**src/rtl/can_frame_tx_encoder_if.sv**
```systemverilog
// can_frame_tx_encoder_if: request/payload inputs and strobed word output of the CAN frame encoder
interface can_frame_tx_encoder_if;
  logic        req1, req2, req3;
  logic [11:0] d1, d2, d3, d4, d5, d6;
  logic [15:0] d7;
  logic [15:0] word_out;
  logic        cs_out, busy, frame_done, id_warn;
  modport master (
    output req1, req2, req3, d1, d2, d3, d4, d5, d6, d7,
    input  word_out, cs_out, busy, frame_done, id_warn
  );
  modport slave (
    input  req1, req2, req3, d1, d2, d3, d4, d5, d6, d7,
    output word_out, cs_out, busy, frame_done, id_warn
  );
endinterface

```
**src/rtl/can_frame_tx_encoder.sv**
```systemverilog
// can_frame_tx_encoder: serialises up to three CAN frame payloads into a cs-strobed 16-bit word stream.
// Define AUTO_TX_EN to add a free-running timer that requests all three frames every AUTO_PERIOD cycles.
module can_frame_tx_encoder #(
  parameter logic [15:0] ID1 = 16'd513,
  parameter logic [15:0] ID2 = 16'd514,
  parameter logic [15:0] ID3 = 16'd515,
  parameter int CS_LOW_CYC = 2,
  parameter int CS_HIGH_CYC = 2
`ifdef AUTO_TX_EN
  , parameter int AUTO_PERIOD = 50000
`endif
) (
  input logic clk,
  input logic rst,
  can_frame_tx_encoder_if.slave bus
);
  typedef enum logic [2:0] {IDLE, LOAD, SETUP, STROBE, DONE} state_t;
  localparam logic [7:0] LOW_M1 = 8'(CS_LOW_CYC - 1);
  localparam logic [7:0] HIGH_M1 = 8'(CS_HIGH_CYC - 1);
  state_t state, state_n;
  logic [2:0] pending, pending_n, req, auto_set, pick;
  logic [1:0] sel, sel_n, widx, widx_n, last;
  logic [7:0] cnt, cnt_n;
  logic [3:0][15:0] snap, snap_n;
  logic [15:0] word_q, word_n;
  logic cs_q, cs_n;
  assign req = {bus.req3, bus.req2, bus.req1};
  assign pick = pending & (~pending + 3'd1);
  assign last = (sel == 2'd2) ? 2'd1 : 2'd3;
  assign bus.word_out = word_q;
  assign bus.cs_out = cs_q;
  assign bus.busy = state != IDLE;
  assign bus.frame_done = state == DONE;
  assign bus.id_warn = state == LOAD && sel == 2'd2 && (bus.d7 == ID1 || bus.d7 == ID2 || bus.d7 == ID3);
`ifdef AUTO_TX_EN
  localparam int AW = $clog2(AUTO_PERIOD + 1);
  logic [AW-1:0] acnt;
  logic wrap;
  assign wrap = acnt == AW'(AUTO_PERIOD - 1);
  assign auto_set = {3{wrap}};
  always_ff @(posedge clk or posedge rst)
    if (rst) acnt <= '0;
    else acnt <= wrap ? '0 : acnt + 1'b1;
`else
  assign auto_set = 3'b000;
`endif
  always_ff @(posedge clk or posedge rst)
    if (rst) begin
      state <= IDLE;
      pending <= '0;
      sel <= '0;
      widx <= '0;
      cnt <= '0;
      snap <= '0;
      word_q <= '0;
      cs_q <= 1'b0;
    end else begin
      state <= state_n;
      pending <= pending_n;
      sel <= sel_n;
      widx <= widx_n;
      cnt <= cnt_n;
      snap <= snap_n;
      word_q <= word_n;
      cs_q <= cs_n;
    end
  // Slot 0 of the snapshot holds the ID word so word_out is always snap[widx].
  always_comb begin
    state_n = state;
    pending_n = pending | req | auto_set;
    sel_n = sel;
    widx_n = widx;
    cnt_n = cnt;
    snap_n = snap;
    word_n = word_q;
    cs_n = cs_q;
    case (state)
      IDLE:
        if (|pending) begin
          state_n = LOAD;
          sel_n = pick[0] ? 2'd0 : pick[1] ? 2'd1 : 2'd2;
          pending_n = (pending & ~pick) | req | auto_set;
        end
      LOAD: begin
        snap_n = (sel == 2'd0) ? {{4'h3, bus.d3}, {4'h2, bus.d2}, {4'h1, bus.d1}, ID1} :
                 (sel == 2'd1) ? {{4'h3, bus.d6}, {4'h2, bus.d5}, {4'h1, bus.d4}, ID2} :
                                 {32'h0, bus.d7, ID3};
        word_n = snap_n[0];
        widx_n = 2'd0;
        cnt_n = 8'd0;
        state_n = SETUP;
      end
      SETUP: begin
        cnt_n = cnt + 8'd1;
        if (cnt == LOW_M1) begin
          cnt_n = 8'd0;
          cs_n = 1'b1;
          state_n = STROBE;
        end
      end
      STROBE: begin
        cnt_n = cnt + 8'd1;
        if (cnt == HIGH_M1) begin
          cnt_n = 8'd0;
          cs_n = 1'b0;
          if (widx == last) state_n = DONE;
          else begin
            widx_n = widx + 2'd1;
            word_n = snap[widx + 2'd1];
            state_n = SETUP;
          end
        end
      end
      DONE: state_n = IDLE;
      default: state_n = IDLE;
    endcase
  end
endmodule
```
**src/flat_wrapper.sv**
```systemverilog
// flat-port wrapper written by rule: the top's interface ports become plain ports
module can_frame_tx_encoder_flat 
#(
  parameter logic [15:0] ID1 = 16'd513,
  parameter logic [15:0] ID2 = 16'd514,
  parameter logic [15:0] ID3 = 16'd515,
  parameter int CS_LOW_CYC = 2,
  parameter int CS_HIGH_CYC = 2

)
  (clk, rst, bus_req1, bus_req2, bus_req3, bus_d1, bus_d2, bus_d3, bus_d4, bus_d5, bus_d6, bus_d7, bus_word_out, bus_cs_out, bus_busy, bus_frame_done, bus_id_warn);
  can_frame_tx_encoder_if bus_i ();
  input logic clk;
  input logic rst;
  input wire logic [$bits(bus_i.req1)-1:0] bus_req1;
  input wire logic [$bits(bus_i.req2)-1:0] bus_req2;
  input wire logic [$bits(bus_i.req3)-1:0] bus_req3;
  input wire logic [$bits(bus_i.d1)-1:0] bus_d1;
  input wire logic [$bits(bus_i.d2)-1:0] bus_d2;
  input wire logic [$bits(bus_i.d3)-1:0] bus_d3;
  input wire logic [$bits(bus_i.d4)-1:0] bus_d4;
  input wire logic [$bits(bus_i.d5)-1:0] bus_d5;
  input wire logic [$bits(bus_i.d6)-1:0] bus_d6;
  input wire logic [$bits(bus_i.d7)-1:0] bus_d7;
  output wire logic [$bits(bus_i.word_out)-1:0] bus_word_out;
  output wire logic [$bits(bus_i.cs_out)-1:0] bus_cs_out;
  output wire logic [$bits(bus_i.busy)-1:0] bus_busy;
  output wire logic [$bits(bus_i.frame_done)-1:0] bus_frame_done;
  output wire logic [$bits(bus_i.id_warn)-1:0] bus_id_warn;
  assign bus_i.req1 = bus_req1;
  assign bus_i.req2 = bus_req2;
  assign bus_i.req3 = bus_req3;
  assign bus_i.d1 = bus_d1;
  assign bus_i.d2 = bus_d2;
  assign bus_i.d3 = bus_d3;
  assign bus_i.d4 = bus_d4;
  assign bus_i.d5 = bus_d5;
  assign bus_i.d6 = bus_d6;
  assign bus_i.d7 = bus_d7;
  assign bus_word_out = bus_i.word_out;
  assign bus_cs_out = bus_i.cs_out;
  assign bus_busy = bus_i.busy;
  assign bus_frame_done = bus_i.frame_done;
  assign bus_id_warn = bus_i.id_warn;
  can_frame_tx_encoder #(.ID1(ID1), .ID2(ID2), .ID3(ID3), .CS_LOW_CYC(CS_LOW_CYC), .CS_HIGH_CYC(CS_HIGH_CYC)) u_core (.clk(clk), .rst(rst), .bus(bus_i));
endmodule
```
**config.mk**
```make
export PLATFORM = asap7
export DESIGN_NAME = can_frame_tx_encoder_flat
export DESIGN_NICKNAME = d
export VERILOG_FILES = /design/src/rtl/can_frame_tx_encoder_if.sv /design/src/rtl/can_frame_tx_encoder.sv /design/src/flat_wrapper.sv
export SDC_FILE = /design/constraint.sdc
export NUM_CORES = 1
export LEC_CHECK = 0
export ABC_AREA = 1
export BUFFER_PORTS_ARGS = -buffer_cell BUFx2_ASAP7_75t_R
export CORE_UTILIZATION = 40
export CORNER = WC
export CTS_CLUSTER_DIAMETER = 10
export CTS_CLUSTER_SIZE = 12
export DETAILED_ROUTE_END_ITERATION = 7
export GPL_TIMING_DRIVEN = 0
export SYNTH_ARGS = -nofsm -noshare
export SYNTH_HDL_FRONTEND = slang
export SYNTH_SLANG_ARGS = --single-unit
```
**constraint.sdc**
```tcl
# times in ps, capacitances in fF
create_clock -name clk -period 430 [get_ports clk]
set_input_delay 21.5 -clock clk [delete_from_list [all_inputs] [get_ports clk]]
set_output_delay 21.5 -clock clk [all_outputs]
set_load 2 [all_outputs]
```
Word level (Yosys, flattened, before mapping)
Cells that the tools add are included.

Register bits after elaboration: 99. Bits of input ports: 93. Output and inout port bits: 20. Word-level logic and storage cells: 77.

Add/sub/neg operators: 3. Magnitude comparators: 1. Equality and inequality tests: 15. Muxes and demuxes: 25. Bitwise logic cells: 6. Reductions and logical operators: 16.

Operators by type and width (count): 64-bit two-way mux (1); 62-bit two-way mux (1); 16-bit by 10-bit equality test with 1-bit output (second input constant) (3); 16-bit two-way mux (3); 16-bit binary-select mux with 2-bit select (1); 16-bit one-hot mux with 2 select lines (1); 3-bit two-way mux (6); 8-bit one-hot mux with 2 select lines (1); 3-bit one-hot mux with 4 select lines (1); 2-bit two-way mux (5); 3-bit AND reduction (3); 8-bit by 1-bit adder with 8-bit output (second input constant) (1); 8-bit by 1-bit equality test with 1-bit output (second input constant) (1); 8-bit two-way mux (1); 3-bit AND (2); 3-bit by 2-bit equality test with 1-bit output (second input constant) (2); 2-bit by 1-bit inequality test with 1-bit output (second input constant) (3); 3-bit inverter (2); 3-bit bitwise OR (2); 2-bit nonzero test (3); 2-bit one-hot mux with 2 select lines (1); 3-bit by 1-bit adder with 3-bit output (second input constant) (1); 3-bit by 1-bit equality test with 1-bit output (second input constant) (1); 3-bit equality test (second input constant) (1); 16 further kinds (19).

Longest topological paths before layout
Gate-level depths: netlist of the first run.

Word-level depth: 8. Depth in mapped cells: 8. Depth with buffers taken out: 7.

Worst setup path after synthesis of the first run
Ideal clock, no wire load.

Kind: flip-flop to flip-flop. From: register u_core.sel[1]. To: register u_core.widx[0]. Setup time: 37.3 ps. Data arrival time: 360.6 ps. Required time: 392.7 ps. Setup slack: 32.1 ps. Stages on the path, launching flop included: 8. Buffers on the path: 1. Clock period less this slack: 397.9 ps. Cells stage by stage: DFFASRHQNx1 > INVx4 > NAND2x2 > AND2x4 > OAI21x1 > BUFx6f > OAI21x1 > OAI21x1.

Longest elaborated chain between the ends: 5.

RTL lines: from (decl) (RTL line can_frame_tx_encoder.sv:22) `logic [1:0] sel, sel_n, widx, widx_n, last;`; from (signal assigned) (RTL line can_frame_tx_encoder.sv:60) `sel <= sel_n;`; 2-bit equality test (RTL line can_frame_tx_encoder.sv:29) `assign last = (sel == 2'd2) ? 2'd1 : 2'd3;`; 2-bit two-way mux (RTL line can_frame_tx_encoder.sv:29); 2-bit equality test (RTL line can_frame_tx_encoder.sv:106) `if (widx == last) state_n = DONE;`; 2-bit inequality test (no source line); 3-bit AND reduction (no source line); to (signal assigned) (RTL line can_frame_tx_encoder.sv:61) `widx <= widx_n;`; to (decl) (RTL line can_frame_tx_encoder.sv:22).

No other way between the ends. A chain may end at the register's enable or synchronous reset.

Final worst setup path of the first run
From: register u_core.sel[1]. To: output port bus_id_warn.

Longest elaborated chain between the ends: 3.

RTL lines: 2-bit equality test (RTL line can_frame_tx_encoder.sv:34) `assign bus.id_warn = state == LOAD && sel == 2'd2 && (bus.d7 == ID1 || bus.d7 == ID2 || bus.d7 == ID3);`; 1-bit logical AND (2 in a row) (RTL line can_frame_tx_encoder.sv:34); to (decl) (RTL line flat_wrapper.sv:29) `output wire logic [$bits(bus_i.id_warn)-1:0] bus_id_warn;`.

No other way between the ends.

==> key figures, run 1 <==
Outcome
  – Status: complete, no violations

Global route
  – Global routing usage on M4: 2.87%
  – Layer with the highest usage after global routing: M2
  – Pin count of the biggest net entering global routing: 40
  – Via count of the first global-routing pass: 5,638
  – Total gr overflow: 0
  – Global-route M3 utilization: 19.5%
  – GR Layer Usage M2: 19.6%
  – Wire length of the first global-routing pass: 2700 microns
  – Global router's overall resource usage: 9.35%

CTS
  – Total CTS buffers: 9
  – Number of buffers on the longest clock path: 2
  – TritonCTS clock tree: built
  – Clock slew at reported path FFs: 36 ps
  – Root buffer selected by CTS: BUFx4_ASAP7_75t_R
  – TritonCTS sink count: 79
  – Clock insertion delay at the later pin of the skew report: 93 ps
  – H-tree level count: 3

Critical path
  – Cell Chain, Critical Path: INVx4 -> NAND2x2 -> NOR3x1 -> OA21x2 -> AND3x1 -> BUFx2
  – Type of element capturing the critical path: primary output
  – Worst path slowest cell: DFFASRHQNx1_ASAP7_75t_R
  – Required time worst endpoint: 409 ps
  – Arr. time, crit path: 392 ps
  – Type of origin of the critical path: flop
  – Start-to-end type of the worst setup path: reg -> out
  – Critical Path Max Stage Delay: 114 ps
  – Critical Path Fanout Max: 6

STA
  – Total setup violations reported at the end of the flow: 0
  – Number of endpoints with negative hold slack in the final report: 0
  – Clock Skew: 5.57 ps
  – Final clock period utilization by the worst path: 96.2%
  – Setup WS post-layout: 16.4 ps
  – F_max: 2420 MHz
  – RSZ-0062 raised after global routing: no
  – Post-Route Setup TNS: 0 ps
  – Slew margin rel.: 69.1%
  – Final min period: 414 ps
  – Worst slew pin tran: 98.9 ps
  – Number of pins with negative max-slew slack in the final report: 0

Synth
  – Dominant synthesized flop cell: DFFASRHQNx1_ASAP7_75t_R
  – Flops & latches, synth: 79
  – Syn Inst Count: 485
  – Share of the yosys chip area belonging to registers: 43.7%
  – Number of warnings reported in the yosys synthesis log: 1
  – Summed instance area of the synthesized netlist: 68.5 sq um
  – Synth cell types: 34
  – Syn_area_per_cell: 0.141 sq um
  – Fraction of synthesis flops using an asynchronous set or reset pin: 100%

Placement
  – Placed cell count: 773
  – Dpl ws: -22.2 ps
  – Quantity of I/O buffers inserted on ports: 112
  – Last weighted congestion value of the routability-driven placer: 0.560
  – Detail Placement HPWL: 1250 microns

Run
  – # Max-Cap Violations: 0

Routing
  – Via count: 5,551
  – DR WL/cell: 1.84 microns
  – Count of routing violations after the opening detailed-route iteration: 104
  – Pre-Repair DR Iteration Count: 2
  – Number of remaining DRC errors: 0
  – Total Wirelength: 1650 microns
  – ANT nets after route: 0
  – Vias per cell: 6.17

Power and ir drop
  – Pleak: 918 nW
  – Total power consumption of the routed design: 895 uW
  – Maximum vdd ir drop: 2470 uV
  – P per Cell Area: 9560 nW/um^2

Final layout
  – Commonest non-fill, non-tap cells in the layout: 240 x BUFx2_ASAP7_75t_R, 79 x DFFASRHQNx1_ASAP7_75t_R, 79 x TIEHIx1_ASAP7_75t_R, 63 x INVx1_ASAP7_75t_R, 56 x AO21x1_ASAP7_75t_R
  – ANT cells: 0
  – Layout fillers: 972
  – Most common cell after layout, fill and taps aside: BUFx2_ASAP7_75t_R
  – Share of post-route cells with drive strength above 1: 40.2%
  – Layout net count: 892
  – Number of cells in the finished layout apart from fillers: 900
  – Layout Area Growth over Synthesis: 36.8%

Floorplan
  – Die width: 15.1 microns
  – Starting density of the core: 40.6%
  – Area of the die: 228 sq um
  – Area of the core: 169 sq um
  – Number of placed I/O pins: 113
  – Core Rows: 48
  – Floorplan die height: 15.1 microns

Hold path
  – HP Class: in -> reg
## state kept, by name, summed over array words and instances (netlist names)
signal,cells
u_core.bus.cs_out,1
u_core.bus.word_out,16
u_core.cnt,8
u_core.pending,3
u_core.sel,2
u_core.snap,44
u_core.state,3
u_core.widx,2
## cell usage after synthesis, types with 3 or more instances
master	instances	area share, %
AND3x1_ASAP7_75t_R	7	0.89
INVx1_ASAP7_75t_R	64	4.1
OAI21x1_ASAP7_75t_R	47	8.0
BUFx6f_ASAP7_75t_R	3	0.64
AOI22x1_ASAP7_75t_R	13	2.8
NAND2x2_ASAP7_75t_R	3	0.64
BUFx2_ASAP7_75t_R	19	2.0
NOR2x2_ASAP7_75t_R	3	0.64
INVx2_ASAP7_75t_R	6	0.51
OA21x2_ASAP7_75t_R	10	1.5
OAI22x1_ASAP7_75t_R	4	0.85
OA22x2_ASAP7_75t_R	8	1.7
BUFx3_ASAP7_75t_R	6	0.77
AO21x1_ASAP7_75t_R	56	7.2
NAND2x1_ASAP7_75t_R	28	3.6
OR4x1_ASAP7_75t_R	3	0.45
AND2x2_ASAP7_75t_R	16	2.0
AO22x1_ASAP7_75t_R	38	7.3
OR3x1_ASAP7_75t_R	14	1.8
AOI21x1_ASAP7_75t_R	5	0.85
DFFASRHQNx1_ASAP7_75t_R	79	44
NOR2x1_ASAP7_75t_R	39	5.0
## final timing paths
path                                               end  cells past startpoint      startpoint  slack [ps]
worst min-delay path                   u_core.snap[29]                      4      bus_d7[13]           8
worst min register to register          u_core.snap[9]                      1  u_core.snap[9]          81
min in group asynchronous       u_core.bus.word_out[5]                      5             rst          13
worst max register to register         u_core.snap[33]                      7   u_core.sel[1]          17
max in group asynchronous               u_core.snap[9]                      5             rst         371
worst max-delay path                       bus_id_warn                      6   u_core.sel[1]          16
## timing repair
item                                   CTS  global route
pin swaps                                1             2
setup endpoints to repair               25             7
resized for setup                        5             1
endpoints found under the hold margin  122             0
cloned                                   0             0
hold buffers                            99             0
setup buffers                            8             4
## layer usage
layer / routed length (microns) / up-vias
M5: 76 / 0
M6: 0 / 0
M2: 597 / 2988
M3: 837 / 302
M7: 0 / -
M4: 142 / 73
M1: - / 2188
## critical path, delay by kind of cell, from the launching register on
kind	cells	cell delay, ps
buf+inv	2	66
simple gates	3	81
flops	1	114
compound gates	1	35
## power breakdown
group / leakage [nW] / switching [mW] / internal [mW]
registers: 184 / 0.0405 / 0.255
logic: 705 / 0.258 / 0.233
clock network: 28.3 / 0.0572 / 0.0514
## layout make-up
cell class / count / area (sq um) / share of cell area (%)
Tie cell: 79 / 3.46 / 3.69
Sequential cell: 79 / 29.9 / 32.0
Buffer: 30 / 2.84 / 3.04
Clock inverter: 2 / 0.146 / 0.156
Multi-Input combinational cell: 303 / 32.4 / 34.6
Clock buffer: 14 / 1.55 / 1.65
Inverter: 72 / 3.43 / 3.66
Timing Repair Buffer: 225 / 17.1 / 18.2
Tap cell: 96 / 2.80 / 2.99
## logic make-up (layout without fill, tap and decap cells)
kind of cell	count (synthesis)	count (layout)	synth area share, %
AND/OR/NAND/NOR	119	119	16.5
other	1	79	0.0639
AO/OA/AOI/OAI	184	184	30.8
flip-flops	79	79	43.7
buffers and inverters	102	343	8.92
## through the flow
stage          cell area, sq um  util (%)  hold WS (ps)
2_1_floorplan              71.9         -          23.5
3_3_place_gp               82.9      49.1          53.8
3_5_place_dp               83.5      49.5          35.2
4_1_cts                    93.4      55.4          4.21
5_1_grt                    93.7      55.5          1.67
6_report                   93.7      55.5          7.83
Power figures use the tool's default switching activity.
==> run 2: changes to the inputs <==
ABC_AREA = unset   (was 1)
==> run 2 against run 1 <==
The flow now finishes with violations (negative setup slack). Setup slack got worse by 23 ps. Hold slack lost 3.4 ps. First-iteration DRC count rose by 23%. Cell count is 0.33% higher.
==> key figures, run 2 <==
Final layout
  – Number of flip-flops under the largest register name: 44 (unchanged)
  – Layout fillers: 932 (-4.1%)
  – Core Util, Final: 55.5% (about the same)
  – ANT cells: 0 (unchanged)
  – Layout net count: 897 (+0.56%)
  – Commonest non-fill, non-tap cells in the layout: 202 x BUFx2_ASAP7_75t_R, 85 x AO21x1_ASAP7_75t_R, 79 x DFFASRHQNx1_ASAP7_75t_R, 79 x TIEHIx1_ASAP7_75t_R, 77 x INVx1_ASAP7_75t_R
  – Share of post-route cells with drive strength above 1: 44.4% (+4.2 points)
  – Most common cell after layout, fill and taps aside: BUFx2_ASAP7_75t_R
  – Reg with most FFs: u_core.snap
  – Layout Area Growth over Synthesis: 34.7%
  – Area used by multi-input combinational logic: 31.2 sq um (-4.0%)
  – Sequential Area: 29.9 sq um (unchanged)

Power and ir drop
  – Internal Pwr Total: 581 uW (+7.7%)
  – Total power consumption of the routed design: 906 uW (+1.3%)
  – Maximum vdd ir drop: 2970 uV (+20%)
  – Pleak: 988 nW (+7.6%)
  – Clock network power share: 14.3% (+2.2 points)
  – Comb pwr share: 53.0% (-1.9 points)
  – Portion of total power attributed to sequential cells: 32.7% (-0.3 points)
  – P per Cell Area: 9920 nW/um^2 (+3.8%)
  – Sw Pwr: 325 uW (-8.6%)
  – Switching share of power: 35.8% (-3.9 points)

Synth
  – Syn Inst Count: 528 (+8.9%)
  – Library cell occupying the most area in the post-synthesis netlist: DFFASRHQNx1_ASAP7_75t_R
  – Commonest cells in the synthesized netlist: 85 x AO21x1_ASAP7_75t_R, 84 x INVx1_ASAP7_75t_R, 79 x DFFASRHQNx1_ASAP7_75t_R, 62 x AND3x1_ASAP7_75t_R, 35 x AND2x2_ASAP7_75t_R
  – Leading post-synthesis cells by cell area: DFFASRHQNx1_ASAP7_75t_R 44%, AO21x1_ASAP7_75t_R 11%, AND3x1_ASAP7_75t_R 8.0%
  – Summed instance area of the synthesized netlist: 67.8 sq um (-0.96%)
  – Syn_area_per_cell: 0.128 sq um (-9.0%)
  – Share of the yosys chip area belonging to registers: 44.2% (+0.42 points)
  – Number of warnings reported in the yosys synthesis log: 1 (unchanged)
  – Library cell with the highest instance count after synthesis: AO21x1_ASAP7_75t_R
  – Fraction of synthesis flops using an asynchronous set or reset pin: 100% (unchanged)
  – Top cell type's share of synthesized area: 44.2% (+0.42 points)
  – Dominant synthesized flop cell: DFFASRHQNx1_ASAP7_75t_R
  – Flops & latches, synth: 79 (unchanged)
  – Synth cell types: 31 (-8.8%)

Critical path
  – Type of origin of the critical path: flop
  – Reg2Reg Setup Slack: 7 ps (-9 ps)
  – Worst reg2reg path depth: 7 (unchanged)
  – Required time worst endpoint: 409 ps (about the same)
  – Type of element capturing the critical path: primary output
  – Worst flop-to-flop path endpoint: u_core.bus.word_out[12]
  – Critical Path Fanout Max: 3 (-3)
  – Arr. time, crit path: 415 ps (+23 ps)
  – Startpoint of the worst register-to-register path: u_core.widx[1]
  – Start-to-end type of the worst setup path: reg -> out

CTS
  – H-tree level count: 3 (unchanged)
  – Root buffer selected by CTS: BUFx4_ASAP7_75t_R
  – Number of buffers on the longest clock path: 2 (unchanged)
  – Clock slew at reported path FFs: 36 ps (about the same)
  – TritonCTS sink count: 79 (unchanged)
  – TritonCTS clock tree: built
  – Clock insertion delay at the later pin of the skew report: 94 ps (about the same)
  – Total CTS buffers: 9 (unchanged)

STA
  – Slew margin rel.: 70.9% (+1.8 points)
  – Worst slew pin tran: 93.1 ps (-5.84 ps)
  – Total setup violations reported at the end of the flow: 1 (+1)
  – F_max: 2290 MHz (-5.3%)
  – Setup WS post-layout: -6.76 ps (-23.1 ps)
  – Final min period: 437 ps (+23.1 ps)
  – Clock Skew: 6.58 ps (+1.01 ps)
  – Post-Route Setup TNS: -6.76 ps (-6.76 ps)
  – Final clock period utilization by the worst path: 102% (+5.4 points)
  – RSZ-0062 raised after global routing: yes
  – Number of pins with negative max-slew slack in the final report: 0 (unchanged)
  – Number of endpoints with negative hold slack in the final report: 0 (unchanged)

Global route
  – Wire length of the first global-routing pass: 2670 microns (-1.1%)
  – Total gr overflow: 0 (unchanged)
  – Via count of the first global-routing pass: 5,517 (-2.1%)
  – Global router's overall resource usage: 9.32% (-0.025 points)
  – Pin count of the biggest net entering global routing: 39 (-2.5%)

Floorplan
  – Area of the core: 164 sq um (-2.5%)
  – Starting density of the core: 41.2% (+0.64 points)
  – Area of the die: 226 sq um (-0.83%)
  – Core Rows: 47 (-2.1%)
  – Number of placed I/O pins: 113 (unchanged)
  – Floorplan die height: 15.0 microns (-0.42%)
  – Die width: 15.0 microns (-0.42%)

Placement
  – Detail Placement HPWL: 1310 microns (+4.7%)
  – Quantity of I/O buffers inserted on ports: 112 (unchanged)
  – Last weighted congestion value of the routability-driven placer: 0.555 (-0.86%)

Outcome
  – Failing checks: negative setup slack
  – Status: finished with violations

Run
  – # Max-Cap Violations: 0 (unchanged)

Hold path
  – HP Class: in -> reg
  – Cell count of the worst hold path: 4 (unchanged)
  – Capture endpoint of the worst hold path: u_core.snap[29]
  – Min-delay src: bus_d7[13]

Routing
  – Pre-Repair DR Iteration Count: 4 (+2)
  – Number of remaining DRC errors: 0 (unchanged)
  – Via count: 5,794 (+4.4%)
  – Vias per cell: 6.42 (+4.0%)
  – Count of routing violations after the opening detailed-route iteration: 128 (+23%)
  – ANT nets after route: 0 (unchanged)
  – Total Wirelength: 1740 microns (+5.1%)
  – DR WL/cell: 1.93 microns (+4.8%)
[run 2: logic make-up after synthesis]
family	after synthesis	synth area share (%)
AO/OA/AOI/OAI	159	23.5
buffers and inverters	122	9.91
flip-flops	79	44.2
other	1	0.0645
AND/OR/NAND/NOR	167	22.4
[run 2: what timing repair did]
item / CTS / global route
endpoints found under the setup margin: 38 / 36
setup buffers: 12 / 16
hold buffers: 33 / 14
resized for setup: 29 / 18
hold endpoints to repair: 97 / 14
cloned: 0 / 2
pin swaps: 4 / 8
[run 2: layer usage]
layer	wire, microns	share of wire (%)	global-route usage [%]	vias up
M2	659	38	21.0	3108
M7	0	0	0	-
M1	-	-	-	2245
M4	184	11	3.50	73
M5	85	4.9	3.42	0
M3	810	47	18.0	368
M6	0	0	0	0
[run 2: per-stage QoR]
stage	std cells	hold WS [ps]	setup WS [ps]	area, sq um
2_1_floorplan	606	23.5	7.37	71.2
3_3_place_gp	812	55.8	-94.5	82.1
3_5_place_dp	814	34.5	-41.9	82.8
4_1_cts	873	0.00212	-16.2	88.9
5_1_grt	903	0.258	-23.1	91.3
6_report	903	4.40	-6.76	91.3
[run 2: power by group through the flow]
stage	Clock, mW	Sequential [mW]	Combinational [mW]
after floorplan	0	0.296	0.352
after global routing	0.136	0.300	0.504
after detailed placement	0	0.303	0.429
final	0.129	0.296	0.481
after CTS	0.130	0.294	0.454
after global placement	0	0.303	0.423
[run 2: layout make-up]
cell class | count | share of cell area, %
multi-input cells | 326 | 34.1
flip-flops and latches | 79 | 32.8
repair buffers | 191 | 16.2
inverters | 84 | 4.25
tie cells | 79 | 3.78
plain buffers | 34 | 3.59
well taps | 94 | 3.00
clock buffers | 14 | 2.12
clock inverters | 2 | 0.192
[run 2: worst max-delay path by stage]
| stage | startpoint | to | slack [ps] | cells after the start |
|---|---|---|---|---|
| 2_1_floorplan | u_core.sel[0] | u_core.bus.word_out[9] | 7 | 7 |
| 3_3_place_gp | rst | u_core.snap[18] | -95 | 2 |
| 3_5_place_dp | u_core.sel[0] | u_core.bus.word_out[9] | -42 | 7 |
| 4_1_cts | u_core.state[2] | bus_id_warn | -16 | 8 |
| 5_1_grt | u_core.sel[0] | bus_id_warn | -23 | 6 |
| 6_report | u_core.sel[0] | bus_id_warn | -7 | 6 |
[run 2: worst max-delay path: stages, from the launching register on]
cell and delay, ps:
DFFASRHQNx1_ASAP7_75t_R 109, INVx2_ASAP7_75t_R 23, BUFx6f_ASAP7_75t_R 31, OR4x1_ASAP7_75t_R 56, OR4x1_ASAP7_75t_R 57, INVx1_ASAP7_75t_R 15, BUFx3_ASAP7_75t_R 29
